## config.mk

```make
export PLATFORM = ihp-sg13g2
export DESIGN_NAME = sha256_ctrl
export DESIGN_NICKNAME = d
export VERILOG_FILES = /design/src/rtl/sha256_ctrl.sv
export SDC_FILE = /design/constraint.sdc
export NUM_CORES = 1
export LEC_CHECK = 0
export ABC_AREA = 1
export BUFFER_PORTS_ARGS = -buffer_cell sg13g2_buf_4
export CAP_MARGIN = 20
export CORE_AREA = 20 20 83 86
export CTS_CLUSTER_DIAMETER = 80
export DETAILED_ROUTE_END_ITERATION = 12
export DIE_AREA = 0 0 103 106
export SYNTH_ARGS = -nofsm -noshare
export SYNTH_HDL_FRONTEND = slang
export SYNTH_SLANG_ARGS = --single-unit
```

## constraint.sdc

```tcl
create_clock -name clk -period 1.2 [get_ports clk]
set_input_delay 0.12 -clock clk [delete_from_list [all_inputs] [get_ports clk]]
set_output_delay 0.12 -clock clk [all_outputs]
set_load 0.05 [all_outputs]
```

## src/rtl/sha256_ctrl.sv

```systemverilog
// Sequencing controller for the SHA-256 datapath: block load, compression rounds, hash add, digest handshake.
// Optional double hashing is enabled with SHA256_CTRL_DOUBLE_HASH_EN (adds the ld_digest output).
module sha256_ctrl #(
    parameter int MAX_BLOCKS = 2,
    parameter int ROUNDS     = 64
) (
    input  logic       clk,
    input  logic       reset,
    input  logic       msg_valid,
    input  logic [1:0] msg_blocks,
    output logic       msg_ready,
    output logic       digest_valid,
    input  logic       digest_ready,
    output logic       ld_iv,
    output logic       ld_block,
    output logic [1:0] blk_sel,
    output logic       round_en,
    output logic [5:0] round_idx,
    output logic       sched_en,
    output logic       add_en,
    output logic       busy,
    output logic       len_err
`ifdef SHA256_CTRL_DOUBLE_HASH_EN
    ,
    output logic       ld_digest
`endif
);

    localparam logic [1:0] MAX_B    = 2'(MAX_BLOCKS);
    localparam logic [5:0] LAST_RND = 6'(ROUNDS - 1);

    typedef enum logic [2:0] {IDLE, LOAD, ROUND, ADD, DONE} state_t;

    state_t     state_q, state_d;
    logic [1:0] nblk_q, nblk_d;
    logic [1:0] blk_sel_q, blk_sel_d;
    logic [5:0] round_q, round_d;
    logic       len_err_q, len_err_d;
`ifdef SHA256_CTRL_DOUBLE_HASH_EN
    logic       pass_q, pass_d;
`endif

    always_ff @(posedge clk) begin
        if (reset) begin
            state_q   <= IDLE;
            nblk_q    <= 2'd1;
            blk_sel_q <= '0;
            round_q   <= '0;
            len_err_q <= 1'b0;
`ifdef SHA256_CTRL_DOUBLE_HASH_EN
            pass_q    <= 1'b0;
`endif
        end else begin
            state_q   <= state_d;
            nblk_q    <= nblk_d;
            blk_sel_q <= blk_sel_d;
            round_q   <= round_d;
            len_err_q <= len_err_d;
`ifdef SHA256_CTRL_DOUBLE_HASH_EN
            pass_q    <= pass_d;
`endif
        end
    end

    always_comb begin
        state_d   = state_q;
        nblk_d    = nblk_q;
        blk_sel_d = blk_sel_q;
        round_d   = round_q;
        len_err_d = 1'b0;
`ifdef SHA256_CTRL_DOUBLE_HASH_EN
        pass_d    = pass_q;
`endif
        case (state_q)
            IDLE: begin
                if (msg_valid) begin
                    state_d   = LOAD;
                    blk_sel_d = '0;
                    round_d   = '0;
`ifdef SHA256_CTRL_DOUBLE_HASH_EN
                    pass_d    = 1'b0;
`endif
                    // len_err is registered, so the clamp pulse is seen in the LOAD cycle after accept
                    if (msg_blocks == 2'd0) begin
                        nblk_d    = 2'd1;
                        len_err_d = 1'b1;
                    end else if (msg_blocks > MAX_B) begin
                        nblk_d    = MAX_B;
                        len_err_d = 1'b1;
                    end else begin
                        nblk_d    = msg_blocks;
                    end
                end
            end
            LOAD: begin
                state_d = ROUND;
                round_d = '0;
            end
            ROUND: begin
                if (round_q == LAST_RND) begin
                    state_d = ADD;
                end else begin
                    round_d = round_q + 6'd1;
                end
            end
            ADD: begin
                if ({1'b0, blk_sel_q} + 3'd1 < {1'b0, nblk_q}) begin
                    blk_sel_d = blk_sel_q + 2'd1;
                    state_d   = LOAD;
`ifdef SHA256_CTRL_DOUBLE_HASH_EN
                end else if (!pass_q) begin
                    pass_d    = 1'b1;
                    blk_sel_d = '0;
                    state_d   = LOAD;
`endif
                end else begin
                    state_d = DONE;
                end
            end
            DONE: begin
                if (digest_ready) begin
                    state_d = IDLE;
                end
            end
            default: state_d = IDLE;
        endcase
    end

    assign msg_ready    = (state_q == IDLE);
    assign busy         = (state_q != IDLE);
    assign ld_iv        = (state_q == LOAD) && (blk_sel_q == 2'd0);
`ifdef SHA256_CTRL_DOUBLE_HASH_EN
    assign ld_block     = (state_q == LOAD) && !pass_q;
    assign ld_digest    = (state_q == LOAD) && pass_q;
`else
    assign ld_block     = (state_q == LOAD);
`endif
    assign round_en     = (state_q == ROUND);
    assign sched_en     = (state_q == ROUND) && (round_q >= 6'd16);
    assign add_en       = (state_q == ADD);
    assign digest_valid = (state_q == DONE);
    assign blk_sel      = blk_sel_q;
    assign round_idx    = round_q;
    assign len_err      = len_err_q;

endmodule
```

## ihp-sg13g2_excerpts/config.mk

```make
# Excerpt of ihp-sg13g2/config.mk
# The design's config.mk overrides what is set with ?=.
export DONT_USE_CELLS += \
sg13g2_lgcp_1 \
sg13g2_sighold \
sg13g2_slgcp_1 \
sg13g2_dfrbp_2
export IO_PLACER_V ?= Metal2
export IO_PLACER_H ?= Metal3
export CORE_MARGIN ?= 17.5
export PLACE_DENSITY ?= 0.65
export MIN_ROUTING_LAYER    ?= Metal2
export MAX_ROUTING_LAYER    ?= Metal5
```

## ihp-sg13g2_excerpts/tech.lef

```lef
# Excerpt of ihp-sg13g2/lef/sg13g2_tech.lef
LAYER Metal1
  TYPE ROUTING ;
  DIRECTION HORIZONTAL ;
  PITCH 0.42 ;
  WIDTH 0.16 ;
END Metal1
LAYER Metal2
  TYPE ROUTING ;
  DIRECTION VERTICAL ;
  PITCH 0.48 ;
  WIDTH 0.20 ;
END Metal2
LAYER Metal3
  TYPE ROUTING ;
  DIRECTION HORIZONTAL ;
  PITCH 0.42 ;
  WIDTH 0.20 ;
END Metal3
LAYER Metal4
  TYPE ROUTING ;
  DIRECTION VERTICAL ;
  PITCH 0.48 ;
  WIDTH 0.20 ;
END Metal4
LAYER Metal5
  TYPE ROUTING ;
  DIRECTION HORIZONTAL ;
  PITCH 0.42 ;
  WIDTH 0.20 ;
END Metal5
# Excerpt of ihp-sg13g2/lef/sg13g2_stdcell.lef
SITE CoreSite
  CLASS CORE ;
  SIZE 0.48 BY 3.78 ;
END CoreSite
```

## ihp-sg13g2_excerpts/setRC.tcl

```tcl
# Excerpt of ihp-sg13g2/setRC.tcl
# Resistance in kohm and capacitance in pF, per um of wire. Final timing uses extracted values instead.
set_layer_rc -layer Metal2 -resistance 2.53519E-03 -capacitance 1.69121E-04
set_layer_rc -layer Metal3 -resistance 1.54329E-03 -capacitance 1.82832E-04
set_layer_rc -layer Metal4 -resistance 6.31424E-04 -capacitance 1.66454E-04
set_layer_rc -layer Metal5 -resistance 6.84051E-04 -capacitance 8.57431E-05
set_wire_rc -signal -resistance 2.07259E-03 -capacitance 1.73072E-04
set_wire_rc -clock -resistance 2.48603E-03 -capacitance 1.44812E-04
```

## ihp-sg13g2_excerpts/cells.lib

```liberty
/* An excerpt, not the whole library; the values are those that the flow read. It holds, for a
   selection of cell families, the type with the most instances after synthesis (run 1). Some cells
   of the worst setup path after synthesis (run 1) are included. Delay tables are given for some
   arcs of that path, cut to the rows and columns near its slews and loads. Further tables are
   examples, with their first few index points only. Other cells, attributes and tables are omitted.
   */
/* ihp-sg13g2/lib/sg13g2_stdcell_typ_1p20V_25C.lib */
library (sg13g2_stdcell_typ_1p20V_25C) {
  delay_model : table_lookup;
  capacitive_load_unit (1,pf);
  leakage_power_unit : "1pW";
  time_unit : "1ns";
  voltage_unit : "1V";
  input_threshold_pct_fall : 50;
  input_threshold_pct_rise : 50;
  nom_temperature : 25;
  nom_voltage : 1.2;
  output_threshold_pct_fall : 50;
  output_threshold_pct_rise : 50;
  slew_lower_threshold_pct_fall : 20;
  slew_lower_threshold_pct_rise : 20;
  slew_upper_threshold_pct_fall : 80;
  slew_upper_threshold_pct_rise : 80;
  operating_conditions (sg13g2_stdcell_typ_1p20V_25C) {
    process : 1;
    temperature : 25;
    voltage : 1.2;
  }
  power_lut_template (POWER_7x7ds1) {
    variable_1 : input_transition_time;
    variable_2 : total_output_net_capacitance;
  }
  lu_table_template (TIMING_DELAY_7x7ds1) {
    variable_1 : input_net_transition;
    variable_2 : total_output_net_capacitance;
  }
  power_lut_template (passive_POWER_7x1ds1) {
    variable_1 : input_transition_time;
  }
  cell (sg13g2_a21oi_1) {
    area : 9.072;
    cell_leakage_power : 114.477;
    pin (Y) {
      direction : "output";
      function : "!((A1*A2)+B1)";
      internal_power () {
        related_pin : "B1";
        rise_power (POWER_7x7ds1) {
          index_1 ("0.0186, 0.0966, 0.174");
          index_2 ("0.001, 0.0234, 0.039");
          values ( \
            "0.00220478, 0.00264468, 0.0026041", \
            "0.00214634, 0.00240001, 0.00244723", \
            "0.00229774, 0.00232475, 0.00238325" \
          );
        }
      }
    }
    pin (A1) {
      direction : "input";
      capacitance : 0.00301392;
    }
    pin (A2) {
      direction : "input";
      capacitance : 0.00304949;
    }
    pin (B1) {
      direction : "input";
      capacitance : 0.00287829;
    }
  }
  cell (sg13g2_dfrbpq_1) {
    area : 48.9888;
    cell_leakage_power : 510.516;
    pin (Q) {
      direction : "output";
      function : "IQ";
      timing () {
        related_pin : "CLK";
        timing_sense : non_unate;
        timing_type : rising_edge;
        cell_rise (TIMING_DELAY_7x7ds1) {
          index_1 ("0.0186, 0.0966");
          index_2 ("0.001, 0.0234");
          values ( \
            "0.156312, 0.221556", \
            "0.193883, 0.259702" \
          );
        }
      }
    }
    pin (CLK) {
      direction : "input";
      capacitance : 0.00276968;
      internal_power () {
        rise_power (passive_POWER_7x1ds1) {
          index_1 ("0.0186, 0.0966, 0.174");
          values ( \
            "0.0110468, 0.0106605, 0.0106869" \
          );
        }
      }
    }
    pin (D) {
      direction : "input";
      capacitance : 0.00141962;
    }
    pin (RESET_B) {
      direction : "input";
      capacitance : 0.00508666;
    }
    ff (IQ,IQN) {
      clear : "RESET_B'";
      clocked_on : "CLK";
      next_state : "D";
    }
  }
  cell (sg13g2_inv_1) {
    area : 5.4432;
    cell_leakage_power : 63.0032;
    pin (Y) {
      direction : "output";
      function : "!(A)";
      timing () {
        related_pin : "A";
        timing_sense : negative_unate;
        timing_type : combinational;
        cell_fall (TIMING_DELAY_7x7ds1) {
          index_1 ("0.0186, 0.0966");
          index_2 ("0.001, 0.0234");
          values ( \
            "0.0198838, 0.0721482", \
            "0.0396842, 0.11785" \
          );
        }
      }
    }
    pin (A) {
      direction : "input";
      capacitance : 0.00286745;
    }
  }
  cell (sg13g2_nand3_1) {
    area : 9.072;
    cell_leakage_power : 87.1848;
    pin (Y) {
      direction : "output";
      function : "!(A*B*C)";
    }
    pin (A) {
      direction : "input";
      capacitance : 0.00287977;
    }
    pin (B) {
      direction : "input";
      capacitance : 0.00300949;
    }
    pin (C) {
      direction : "input";
      capacitance : 0.00297917;
    }
  }
  cell (sg13g2_nor2b_1) {
    area : 9.072;
    pin (Y) {
      direction : "output";
      function : "!(A+!B_N)";
      timing () {
        related_pin : "B_N";
        timing_sense : positive_unate;
        timing_type : combinational;
        cell_rise (TIMING_DELAY_7x7ds1) {
          index_1 ("0.6408, 1.263");
          index_2 ("0.0234, 0.039, 0.0648, 0.108");
          values ( \
            "0.335331, 0.425212, 0.574097, 0.822785", \
            "0.399417, 0.489182, 0.638048, 0.887326" \
          );
        }
      }
    }
    pin (A) {
      direction : "input";
      capacitance : 0.00292348;
    }
    pin (B_N) {
      direction : "input";
      capacitance : 0.00226593;
    }
  }
  cell (sg13g2_nor3_1) {
    area : 9.072;
    cell_leakage_power : 95.0841;
    pin (Y) {
      direction : "output";
      function : "!(A+B+C)";
      timing () {
        related_pin : "C";
        timing_sense : negative_unate;
        timing_type : combinational;
        cell_rise (TIMING_DELAY_7x7ds1) {
          index_1 ("0.0186, 0.0966, 0.174");
          index_2 ("0.0234, 0.039, 0.0648");
          values ( \
            "0.255903, 0.392517, 0.618077", \
            "0.28532, 0.42247, 0.648649", \
            "0.315647, 0.452484, 0.678887" \
          );
        }
      }
    }
    pin (A) {
      direction : "input";
      capacitance : 0.00301098;
    }
    pin (B) {
      direction : "input";
      capacitance : 0.00302226;
    }
    pin (C) {
      direction : "input";
      capacitance : 0.00289876;
    }
  }
}
```

=== Word-level counts from Yosys, hierarchy flattened ===
Index checks and enable logic that the tools add are counted.

* RAM bits: 0
* Latch bits: 0
* Memories: 0
* ROM bits: 0
* Bits in registers: 14
* Output and inout bits: 17
* Word-level logic and storage cells: 51

* Muxes and demuxes: 15
* Order comparisons: 3
* Divide/modulo/power cells: 0
* $add $sub $neg: 3
* Shifts and indexed selects: 0
* Reductions and logical operators: 13
* Eq/ne operators: 10
* Bitwise gates (word level): 2
* $mul: 0

{| class="wikitable"
|+ Operator list
! operator !! number
|-
| case mux 6 bit (3 select lines) || 1
|-
| case mux 3 bit (5 select lines) || 1
|-
| 2-to-1 mux 3 bit || 4
|-
| 2-to-1 mux 6 bit || 2
|-
| AND reduction 3 bit || 3
|-
| 2-to-1 mux 2 bit || 4
|-
| adder 6 x 1 -> 6 bit, second input constant || 1
|-
| equality test 3 x 2 -> 1 bit, second input constant || 2
|-
| equality test 6 bit, second input constant || 1
|-
| greater-or-equal comparator 6 x 5 -> 1 bit, second input constant || 1
|-
| inequality test 2 x 1 -> 1 bit, second input constant || 3
|-
| nonzero test 3 bit || 2
|-
| zero test 2 bit || 2
|-
| inequality test 2 bit, second input constant || 2
|-
| case mux 2 bit (2 select lines) || 1
|-
| adder 2 x 1 -> 3 bit, second input constant || 1
|-
| equality test 3 x 1 -> 1 bit, second input constant || 1
|-
| equality test 3 bit, second input constant || 1
|-
| zero test 3 bit || 1
|-
| less-than comparator 3 x 2 -> 1 bit || 1
|-
| OR reduction 3 bit || 1
|-
| adder 2 x 1 -> 2 bit, second input constant || 1
|-
| greater-than comparator 2 bit, second input constant || 1
|-
| logical AND 1 bit || 2
|-
| other kinds (4) || 6
|}

=== Longest topological paths before layout ===
Gate-level depths: netlist (run 1).

* Depth after elaboration: 4
* Depth in mapped cells: 8
* Depth with buffers taken out: 8

=== Least setup slack after synthesis (run 1) ===
No wires, ideal clock.

* Kind: reg2out
* Start: register state_q[0]
* End: output ld_iv
* Stages on the path, launching flop included: 4
* Required time: 1.080 ns
* Setup slack: -0.173 ns
* Arrival: 1.253 ns
* Cell sequence: dfrbpq_1 > inv_1 > nor3_1 > nor2b_1

* Word-level cells in the longest chain between the ends: 2

{| class="wikitable"
|+ Ends and longest elaborated chain
! item !! RTL line !! RTL
|-
| from (decl) || 34 || <nowiki>state_t state_q, state_d;</nowiki>
|-
| from (signal assigned) || 54 || <nowiki>state_q <= state_d;</nowiki>
|-
| equality test 3 x 1 -> 1 bit || -- ||
|-
| via ld_block || 15 || <nowiki>output logic ld_block,</nowiki>
|-
| logical AND 1 bit || 131 || <nowiki>assign ld_iv = (state_q == LOAD) && (blk_sel_q == 2'd0);</nowiki>
|-
| to (decl) || 14 || <nowiki>output logic ld_iv,</nowiki>
|}

The timed path passes the listed nets, and every way through them passes these cells.

=== Worst setup path in the final report (run 1) ===
* Start: register state_q[2]
* End: output round_en

* Word-level cells in the longest chain between the ends: 1

{| class="wikitable"
|+ Ends and longest elaborated chain
! item !! RTL line !! RTL
|-
| equality test 3 x 2 -> 1 bit || 138 || <nowiki>assign round_en = (state_q == ROUND);</nowiki>
|-
| to (decl) || 17 || <nowiki>output logic round_en,</nowiki>
|}

Every way passes these cells.

=== Use of the excerpt's cells after synthesis (run 1) ===
{| class="wikitable"
|+ Cells by type
! cell !! number !! total area (um^2)
|-
| dfrbpq_1 || 14 || 685.8
|-
| inv_1 || 14 || 76.2
|-
| a21oi_1 || 12 || 108.9
|-
| nand3_1 || 12 || 108.9
|-
| nor3_1 || 7 || 63.5
|-
| nor2b_1 || 2 || 18.1
|-
| types not in the excerpt (15) || 40 || 377.4
|-
| all cells || 101 || 1438.8
|}

=== Slew, load and delay along the worst setup path after synthesis (run 1) ===
No wires, ideal clock.

* Kind: reg2out
* Launch clock arrival: 0.0000 ns

{| class="wikitable"
|+ Arc by arc
! cell !! arc !! edges !! input slew (ns) !! load capacitance (pF) !! cell delay (ns) !! output arrival (ns)
|-
| dfrbpq_1 || CLK->Q || rise->rise || 0.0000 || 0.0147 || 0.1870 || 0.1870
|-
| inv_1 || A->Y || rise->fall || 0.0696 || 0.0086 || 0.0562 || 0.2433
|-
| nor3_1 || C->Y || fall->rise || 0.0417 || 0.0523 || 0.5177 || 0.7610
|-
| nor2b_1 || B_N->Y || rise->rise || 0.6716 || 0.0500 || 0.4919 || 1.2528
|}

* Arrival: 1.2528 ns
* Required time: 1.0800 ns
* Setup slack: -0.1728 ns

==> results of run 1 <==
worst register-to-register path: stages (launching register included):
cell      delay (ps)
dfrbpq_1         280
inv_2             90
nor3_2           170
nand2_1          110
nand2_2           60
o21ai_1           60
a21oi_1           80
layout by cell type, fill, tap and decap left out, drive strengths merged:
| master | instances |
|---|---|
| nor3 | 9 |
| xor2 | 2 |
| nor2b | 3 |
| buf | 26 |
| inv | 16 |
| dfrbpq | 14 |
| and2 | 1 |
| a21o | 1 |
| nand3b | 1 |
| nand3 | 12 |
| tiehi | 14 |
| nand2 | 12 |
| nand2b | 4 |
| a21oi | 12 |
| o21ai | 2 |
| nor2 | 10 |
area by class of cell:
class	count	area share (%)
repair buffers	23	17.2
tie cells	14	5.36
multi-input cells	69	35.0
flip-flops and latches	14	36.2
clock buffers	3	1.44
inverters	16	4.79
metrics by stage:
step / cell area (um^2) / utilization, %
after floorplan: 1550 / -
after global placement: 1870 / 49.5
after detailed placement: 1870 / 49.5
after CTS: 1890 / 50.2
after global routing: 1890 / 50.2
final: 1890 / 50.2
state kept, by name (all words and copies together) (netlist names):
| register | flops |
|---|---|
| state_q | 3 |
| len_err | 1 |
| blk_sel | 2 |
| round_idx | 6 |
| nblk_q | 2 |
metal layers:
metal	vias to the layer above	part of all wire (%)
Metal5	-	0
Metal1	403	-
Metal3	6	45
Metal4	0	0.80
Metal2	301	54
report_power, final:
group / total, W / switching [W] / internal (W)
registers: 0.000706 / 0.0000276 / 0.000678
logic: 0.000372 / 0.000240 / 0.000131
clock network: 0.000144 / 0.0000932 / 0.0000506
worst paths after layout:
path / endpoint / slack, ps / cells past startpoint
worst max-delay path: round_en / 160 / 4
worst min-delay path: len_err / 90 / 2
worst max register to register: blk_sel[0] / 210 / 6
worst min register to register: nblk_q[1] / 310 / 2
cells by family (layout without fill, tap and decap cells):
kind of cell | count (synthesis) | in the layout | synth area share (%)
flops | 14 | 14 | 47.7
other cells | 1 | 14 | 0.504
compound gates | 15 | 15 | 9.71
xor+xnor | 2 | 2 | 2.02
buf+inv | 17 | 42 | 6.81
simple gates | 52 | 52 | 33.3
==> results.py, run 1 <==
metrics = {
    "floorplan": {
        "dieHeight_um": 106,
        "coreArea_um2": 3770,
        "std_cell_rows": 16,
        "initial_core_util_pct": 38.1,
        "io_pins": 23,
        "dieWidth_um": 103,
        "fp.dieArea_um2": 10900,
        "n_tap_cell": 0,
    },
    "detailed_routing": {
        "drt-pass1-iter-count": 4,
        "route.detailed.drc": 0,
        "drt-wirelength-per-cell_um": 18.8,
        "drt-initial-drc-count": 77,
        "wl_metal3_um": 1170,
        "drt-vias-per-instance": 5.11,
        "routed-wl-metal4_um": 21,
        "ant_nets": 0,
        "vias": 710,
        "wl_metal2_um": 1420,
        "routed_wl_um": 2610,
    },
    "power_and_ir_drop": {
        "power_density_nw_per_um2": 645,
        "peakVddDrop_mv": 11.8,
        "fin_total_pwr_w": 0.00122,
        "leakage_nw": 126,
    },
    "clock_tree": {
        "cts-root-buf": "buf_2",
        "cts_buffer_depth": 2,
        "cts.htree.levels": 1,
        "cts_tree": "done",
        "path_clk_slew_ps": 90,
        "clock-sinks": 14,
        "cts_buffers": 3,
        "ctsHoldBuffers": 0,
        "clk_latency_ps": 180,
        "postCtsSetupBuffers": 0,
        "cts_resized": 0,
    },
    "global_route": {
        "grt_pass1_vias": 731,
        "antenna_found_initial": 0,
        "grt_max_degree": 9,
        "metal3_usage_pct": 5.69,
        "globalRoutemetal2Util_pct": 9.47,
        "grt.total_usage_pct": 3.65,
        "grt_overflow": 0,
        "metal4_usage_pct": 0,
        "grt.busiest_layer": "Metal2",
        "grt_pass1_wl_um": 4410,
    },
    "critical_path": {
        "cp_num_buf_inv": 2,
        "cp_common_cell": "nor2_2",
        "path_max_fanout": 7,
        "critPathSlowestCell": "dfrbpq_1",
        "critical_path.top_delay_family": "simple AND/OR/NAND/NOR gates",
        "cp_cell_sequence": "nor2_2 -> inv_2 -> nor2_2 -> buf_4",
        "required_ps": 1080,
        "cp-end-kind": "output port",
        "cp.arrival_ps": 920,
        "start_kind": "flop",
        "critPathKind": "flop to output port",
        "critPathLaunch": "state_q[2]",
        "crit_path_max_incr_delay_ps": 240,
        "r2r_start": "state_q[1]",
    },
    "timing": {
        "holdWs_ps": 94.1,
        "fin_crit_ps": 1040,
        "finalClockSkew_ps": 14.4,
        "slew_headroom_pct": 91.5,
        "tns_ps": 0,
        "finalSetupViolCount": 0,
        "fmaxAchievable_mhz": 959,
        "drv_fanout": 0,
        "drv_slew": 0,
        "min_period_over_period_pct": 86.9,
        "hold_viol": 0,
        "worstMarginPinSlew_ps": 214,
        "rsz0062_at_grt": "no",
        "fin_ws_ps": 157,
    },
    "cells_and_area": {
        "fillerInstances": 239,
        "drive_gt1_share_pct": 28.1,
        "layout.nets": 147,
        "antenna_cells": 0,
        "final_cells": 139,
        "seq_area_um2": 686,
        "multi_input_area_um2": 662,
        "syn_to_final_growth_pct": 31.7,
    },
    "yosys": {
        "synth_flop_cell": "dfrbpq_1",
        "synth_top_area_cell": "dfrbpq_1",
        "yosysSeqAreaShare_pct": 47.7,
        "synth.top_cell.area_share_pct": 47.7,
        "syn_inst": 101,
        "synth_top_cells_by_count": "dfrbpq_1, inv_1, a21oi_1, nand3_1, nand2_1",
        "ys_types": 21,
        "syn_avg_cell_area_um2": 14.2,
        "synthTopCellsByArea": "dfrbpq_1, a21oi_1, nand3_1",
        "yosys_warnings": 1,
        "synth_area_um2": 1440,
        "ys_ff_latch": 14,
    },
    "worst_hold_path": {
        "min-delay-path-class": "input port to flop",
        "hp-start": "reset",
    },
    "placed_design": {
        "finalWeightedCongestion": 0.498,
        "post-place-ws_ps": 261,
        "post-dp-hpwl_um": 2160,
        "place_inst": 136,
        "portBuffers": 22,
    },
    "job": {
        "max_cap_violations": 0,
    },
    "run_status": {
        "outcome": "finished, final reports clean",
    },
}
Note: power is estimated with default switching activity, not from simulation.
==> run 2: changes to the inputs <==
BUFFER_PORTS_ARGS = unset   (was -buffer_cell sg13g2_buf_4)
DONT_BUFFER_PORTS = 1   (was unset)
==> results.py, run 2 (synthesis results as in run 1) <==
metrics = {
    "run_status": {
        "outcome": "finished, final reports clean",
    },
    "timing": {
        "fmaxAchievable_mhz": 918,
        "fin_ws_ps": 111,
        "slew_headroom_pct": 88.9,
        "hold_viol": 0,
        "tns_ps": 0,
        "min_period_over_period_pct": 90.8,
        "worstMarginPinSlew_ps": 279,
        "drv_fanout": 0,
        "finalClockSkew_ps": 4.79,
        "drv_slew": 0,
        "fin_crit_ps": 1090,
        "finalSetupViolCount": 0,
        "rsz0062_at_grt": "no",
    },
    "cells_and_area": {
        "drive_gt1_share_pct": 13.4,
        "final_cell_mix": "buf_1, inv_1, dfrbpq_1, tiehi",
        "design_area_um2": 1720,
        "largest_reg_flops": 6,
        "mostFrequentLayoutCell": "buf_1",
        "layout.nets": 142,
        "syn_to_final_growth_pct": 19.8,
        "antenna_cells": 0,
        "final_cells": 134,
        "fillerInstances": 241,
    },
    "placed_design": {
        "post-dp-hpwl_um": 2220,
        "place_area_um2": 1660,
        "post-place-ws_ps": 236,
        "finalWeightedCongestion": 0.498,
        "portBuffers": 0,
        "place_inst": 129,
    },
    "power_and_ir_drop": {
        "leakage_nw": 132,
        "power_density_nw_per_um2": 681,
        "peakVddDrop_mv": 4.52,
    },
    "critical_path": {
        "path_max_fanout": 7,
        "cp.arrival_ps": 970,
        "cp_cell_sequence": "nor2_2 -> inv_2 -> nor2_2 -> buf_1",
        "cp_common_cell": "nor2_2",
        "cp-end-kind": "output port",
        "crit_path_max_incr_delay_ps": 240,
        "critical_path.top_delay_family": "buffers and inverters",
        "cp_num_buf_inv": 2,
        "required_ps": 1080,
        "start_kind": "flop",
        "critPathSlowestCell": "dfrbpq_1",
        "critPathKind": "flop to output port",
    },
    "clock_tree": {
        "cts_buffer_depth": 2,
        "clk_latency_ps": 170,
        "cts_buffers": 3,
        "clock-sinks": 14,
        "cts.htree.levels": 1,
        "cts_tree": "done",
        "cts_resized": 0,
        "path_clk_slew_ps": 80,
        "cts-root-buf": "buf_2",
        "postCtsSetupBuffers": 0,
    },
    "global_route": {
        "grt.busiest_layer": "Metal2",
        "grt_overflow": 0,
        "grt_pass1_vias": 717,
        "grt_max_degree": 9,
        "metal3_usage_pct": 5.56,
        "grt.total_usage_pct": 3.86,
        "metal4_usage_pct": 0,
        "globalRoutemetal2Util_pct": 10.7,
        "grt_pass1_wl_um": 4540,
        "antenna_found_initial": 0,
    },
    "floorplan": {
        "coreArea_um2": 3770,
        "io_pins": 23,
        "std_cell_rows": 16,
        "n_tap_cell": 0,
        "initial_core_util_pct": 38.1,
        "fp.dieArea_um2": 10900,
        "dieWidth_um": 103,
        "dieHeight_um": 106,
    },
    "detailed_routing": {
        "ant_nets": 0,
        "route.detailed.drc": 0,
        "drt-wirelength-per-cell_um": 20.2,
        "drt-pass1-iter-count": 4,
        "vias": 702,
        "routed_wl_um": 2710,
        "drt-initial-drc-count": 46,
        "drt-vias-per-instance": 5.24,
    },
    "job": {
        "max_cap_violations": 0,
    },
    "worst_hold_path": {
        "min-delay-path-class": "input port to flop",
    },
}
==> run 2: changes by cell type in the layout (fill, tap and decap cells not counted) <==
cell,before,now
buf_4,22,1
buf_1,1,15
dlygate4sd3_1,0,2
==> run 2: path summary, 6_finish.rpt <==
check | start | endpoint | slack [ps] | cells past startpoint
hold reg to reg | nblk_q[1] | nblk_q[1] | 320 | 2
hold / removal | reset | nblk_q[1] | 70 | 3
setup reg to reg | state_q[1] | blk_sel[1] | 210 | 6
setup / recovery | state_q[2] | round_en | 110 | 4
==> run 2: where the power goes <==
group | internal (W) | switching [W]
Clock | 0.0000504 | 0.0000899
Combinational | 0.0000893 | 0.000241
Sequential | 0.000679 | 0.0000245
==> run 2: what timing repair did <==
action / CTS / global route
hold endpoints to repair: 8 / 0
hold buffers: 2 / 0
setup endpoints to repair: 0 / 0
==> run 2: cell type report <==
type,count,area (um^2),share of cell area [%]
Tie cell,14,102,5.89
Clock buffer,3,27.2,1.58
Multi-Input combinational cell,69,662,38.4
Inverter,16,90.7,5.26
Timing Repair Buffer,18,156,9.05
Sequential cell,14,686,39.8
==> run 2: metrics by stage <==
step | utilization, % | hold slack, ps | power (W)
finish | 45.7 | 67.7 | 0.00117
detailed placement | 44.1 | 183 | 0.00104
global route | 45.7 | 58.7 | 0.00124
floorplan | - | 233 | 0.000971
global placement | 44.1 | 182 | 0.00104
CTS | 45.7 | 58.4 | 0.00119
==> run 2: metal layers <==
metal | routed length (um) | vias to the layer above
Metal2 | 1470 | 296
Metal5 | 0 | -
Metal3 | 1180 | 16
Metal4 | 65 | 0
Metal1 | - | 390
==> run 2: tightest hold or removal path: cells and delay by family <==
kind                   cells  cell delay, ps
buffers and inverters      1              40
AO/OA/AOI/OAI              1              30
AND/OR/NAND/NOR            1              20
==> run 3: changes to the inputs <==
--- a/config.mk
+++ b/config.mk
@@ -13,4 +13,5 @@
 export DIE_AREA = 0 0 103 106
 export DONT_BUFFER_PORTS = 1
+export HOLD_SLACK_MARGIN = 0.08
 export SYNTH_ARGS = -nofsm -noshare
 export SYNTH_HDL_FRONTEND = slang
==> constraint.sdc (replaced) <==
create_clock -name clk -period 1.2 [get_ports clk]
set_input_delay 0.18 -clock clk [delete_from_list [all_inputs] [get_ports clk]]
set_output_delay 0.18 -clock clk [all_outputs]
set_load 0.05 [all_outputs]
==> results.py, run 3 (synthesis results as in run 1) <==
metrics = {
    "detailed_routing": {
        "drt-initial-drc-count": 31,
        "route.detailed.drc": 0,
        "wl_metal3_um": 1170,
        "drt-wirelength-per-cell_um": 20.0,
        "ant_nets": 0,
        "vias": 710,
        "routed_wl_um": 2890,
        "drt-pass1-iter-count": 4,
        "drt-vias-per-instance": 4.93,
        "routed-wl-metal4_um": 57,
        "wl_metal2_um": 1660,
    },
    "floorplan": {
        "dieHeight_um": 106,
        "std_cell_rows": 16,
        "fp.dieArea_um2": 10900,
        "dieWidth_um": 103,
        "io_pins": 23,
        "n_tap_cell": 0,
        "coreArea_um2": 3770,
        "initial_core_util_pct": 38.1,
    },
    "critical_path": {
        "reg2reg_slack_ps": 120,
        "start_kind": "flop",
        "reg2reg_depth": 7,
        "crit_path_max_incr_delay_ps": 280,
        "critPathLaunch": "state_q[1]",
        "reg2reg_to": "blk_sel[0]",
        "r2r_start": "state_q[1]",
        "cp_cell_sequence": "inv_2 -> nor3_2 -> buf_2",
        "required_ps": 1020,
        "critPathKind": "flop to output port",
        "path_max_fanout": 6,
        "cp.arrival_ps": 950,
        "cp-end-kind": "output port",
        "cp_num_buf_inv": 2,
        "critical_path.top_delay_family": "buffers and inverters",
        "critPathSlowestCell": "dfrbpq_1",
    },
    "timing": {
        "slew_headroom_pct": 89.2,
        "drv_fanout": 0,
        "hold_viol": 0,
        "finalClockSkew_ps": 5.50,
        "fin_crit_ps": 1130,
        "tns_ps": 0,
        "min_period_over_period_pct": 93.8,
        "fmaxAchievable_mhz": 888,
        "worstMarginPinSlew_ps": 272,
        "drv_slew": 0,
        "finalSetupViolCount": 0,
    },
    "cells_and_area": {
        "seq_area_um2": 686,
        "mostFrequentLayoutCell": "buf_1",
        "final_cells": 144,
        "largest_reg_flops": 6,
        "final_cell_mix": "buf_1, inv_1, dfrbpq_1, tiehi",
        "drive_gt1_share_pct": 14.6,
        "fillerInstances": 256,
        "multi_input_area_um2": 662,
        "antenna_cells": 0,
        "design_area_um2": 1810,
        "layout.nets": 152,
        "syn_to_final_growth_pct": 25.6,
    },
    "power_and_ir_drop": {
        "fin_total_pwr_w": 0.00120,
        "power_frac_seq_pct": 58.5,
        "peakVddDrop_mv": 6.40,
        "power.switching_w": 0.000361,
        "p_sw_share_pct": 30.0,
        "power_density_nw_per_um2": 666,
        "leakage_nw": 125,
        "p_clk_share_pct": 11.4,
        "combPwrFrac_pct": 30.1,
        "p_int_w": 0.000843,
    },
    "global_route": {
        "grt_max_degree": 10,
        "grt_overflow": 0,
        "grt_pass1_wl_um": 4330,
        "grt.total_usage_pct": 3.66,
        "grt_pass1_vias": 682,
        "antenna_found_initial": 0,
    },
    "clock_tree": {
        "path_clk_slew_ps": 80,
        "clk_latency_ps": 170,
        "cts_buffers": 3,
        "clock-sinks": 14,
        "cts.htree.levels": 1,
        "cts_buffer_depth": 2,
        "cts_tree": "done",
        "cts-root-buf": "buf_2",
    },
    "placed_design": {
        "post-dp-hpwl_um": 2260,
        "portBuffers": 0,
        "place_area_um2": 1670,
        "place_inst": 129,
        "finalWeightedCongestion": 0.496,
    },
    "worst_hold_path": {
        "hold_depth": 3,
        "hold-path-endpoint": "nblk_q[1]",
        "min-delay-path-class": "input port to flop",
        "hp-start": "reset",
    },
    "job": {
        "max_cap_violations": 0,
    },
    "run_status": {
        "outcome": "finished, final reports clean",
    },
}
## run 3: cell types whose count changed in the layout (fill, tap and decap cells not counted)
| cell | delta |
|---|---|
| buf_1 | +8 |
| dlygate4sd3_1 | -1 |
| buf_2 | +2 |
| buf_8 | +1 |
## run 3: metal layers
metal   global-route usage [%]  part of all wire (%)
Metal5                       0                     0
Metal4                       0                   2.0
Metal3                    5.17                    41
Metal2                    10.3                    57
## run 3: final cells by class
type | instances | area share, %
Inverter | 16 | 5.02
Timing Repair Buffer | 28 | 13.3
Tie cell | 14 | 5.62
Clock buffer | 3 | 1.51
Multi-Input combinational cell | 69 | 36.6
Sequential cell | 14 | 38.0
## run 3: what timing repair did
action                     4_1_cts  5_1_grt
gates resized for setup          0        3
setup endpoints to repair        0        2
setup buffers                    0       10
hold endpoints to repair         9        0
hold buffers                     1        0
## run 3: how the worst max path moves through the flow
stage,end,slack (ps),cells after the start
after floorplan,ld_iv,20,3
after global placement,round_en,270,4
after detailed placement,add_en,230,3
after CTS,add_en,8,3
after global routing,add_en,-30,3
final,add_en,70,3
## run 3: worst min-delay path, delay by kind of cell
family          cells  cell delay, ps
buf+inv             1              40
simple gates        1              20
compound gates      1              30
## run 3: power by group through the flow
stage          registers [W]  clock network, W  logic, W
3_3_place_gp        0.000718                 0  0.000328
6_report            0.000705          0.000137  0.000362
5_1_grt             0.000705          0.000166  0.000398
2_1_floorplan       0.000744                 0  0.000227
4_1_cts             0.000703          0.000148  0.000342
3_5_place_dp        0.000718                 0  0.000337
## run 3: per-stage QoR
step | utilization (%) | hold WS (ps) | setup slack [ps]
after floorplan | - | 269 | 19.2
after global placement | 44.4 | 242 | 269
after detailed placement | 44.4 | 242 | 233
after CTS | 45.5 | 116 | 7.82
after global routing | 47.9 | 105 | -34.5
final | 47.9 | 122 | 74.2
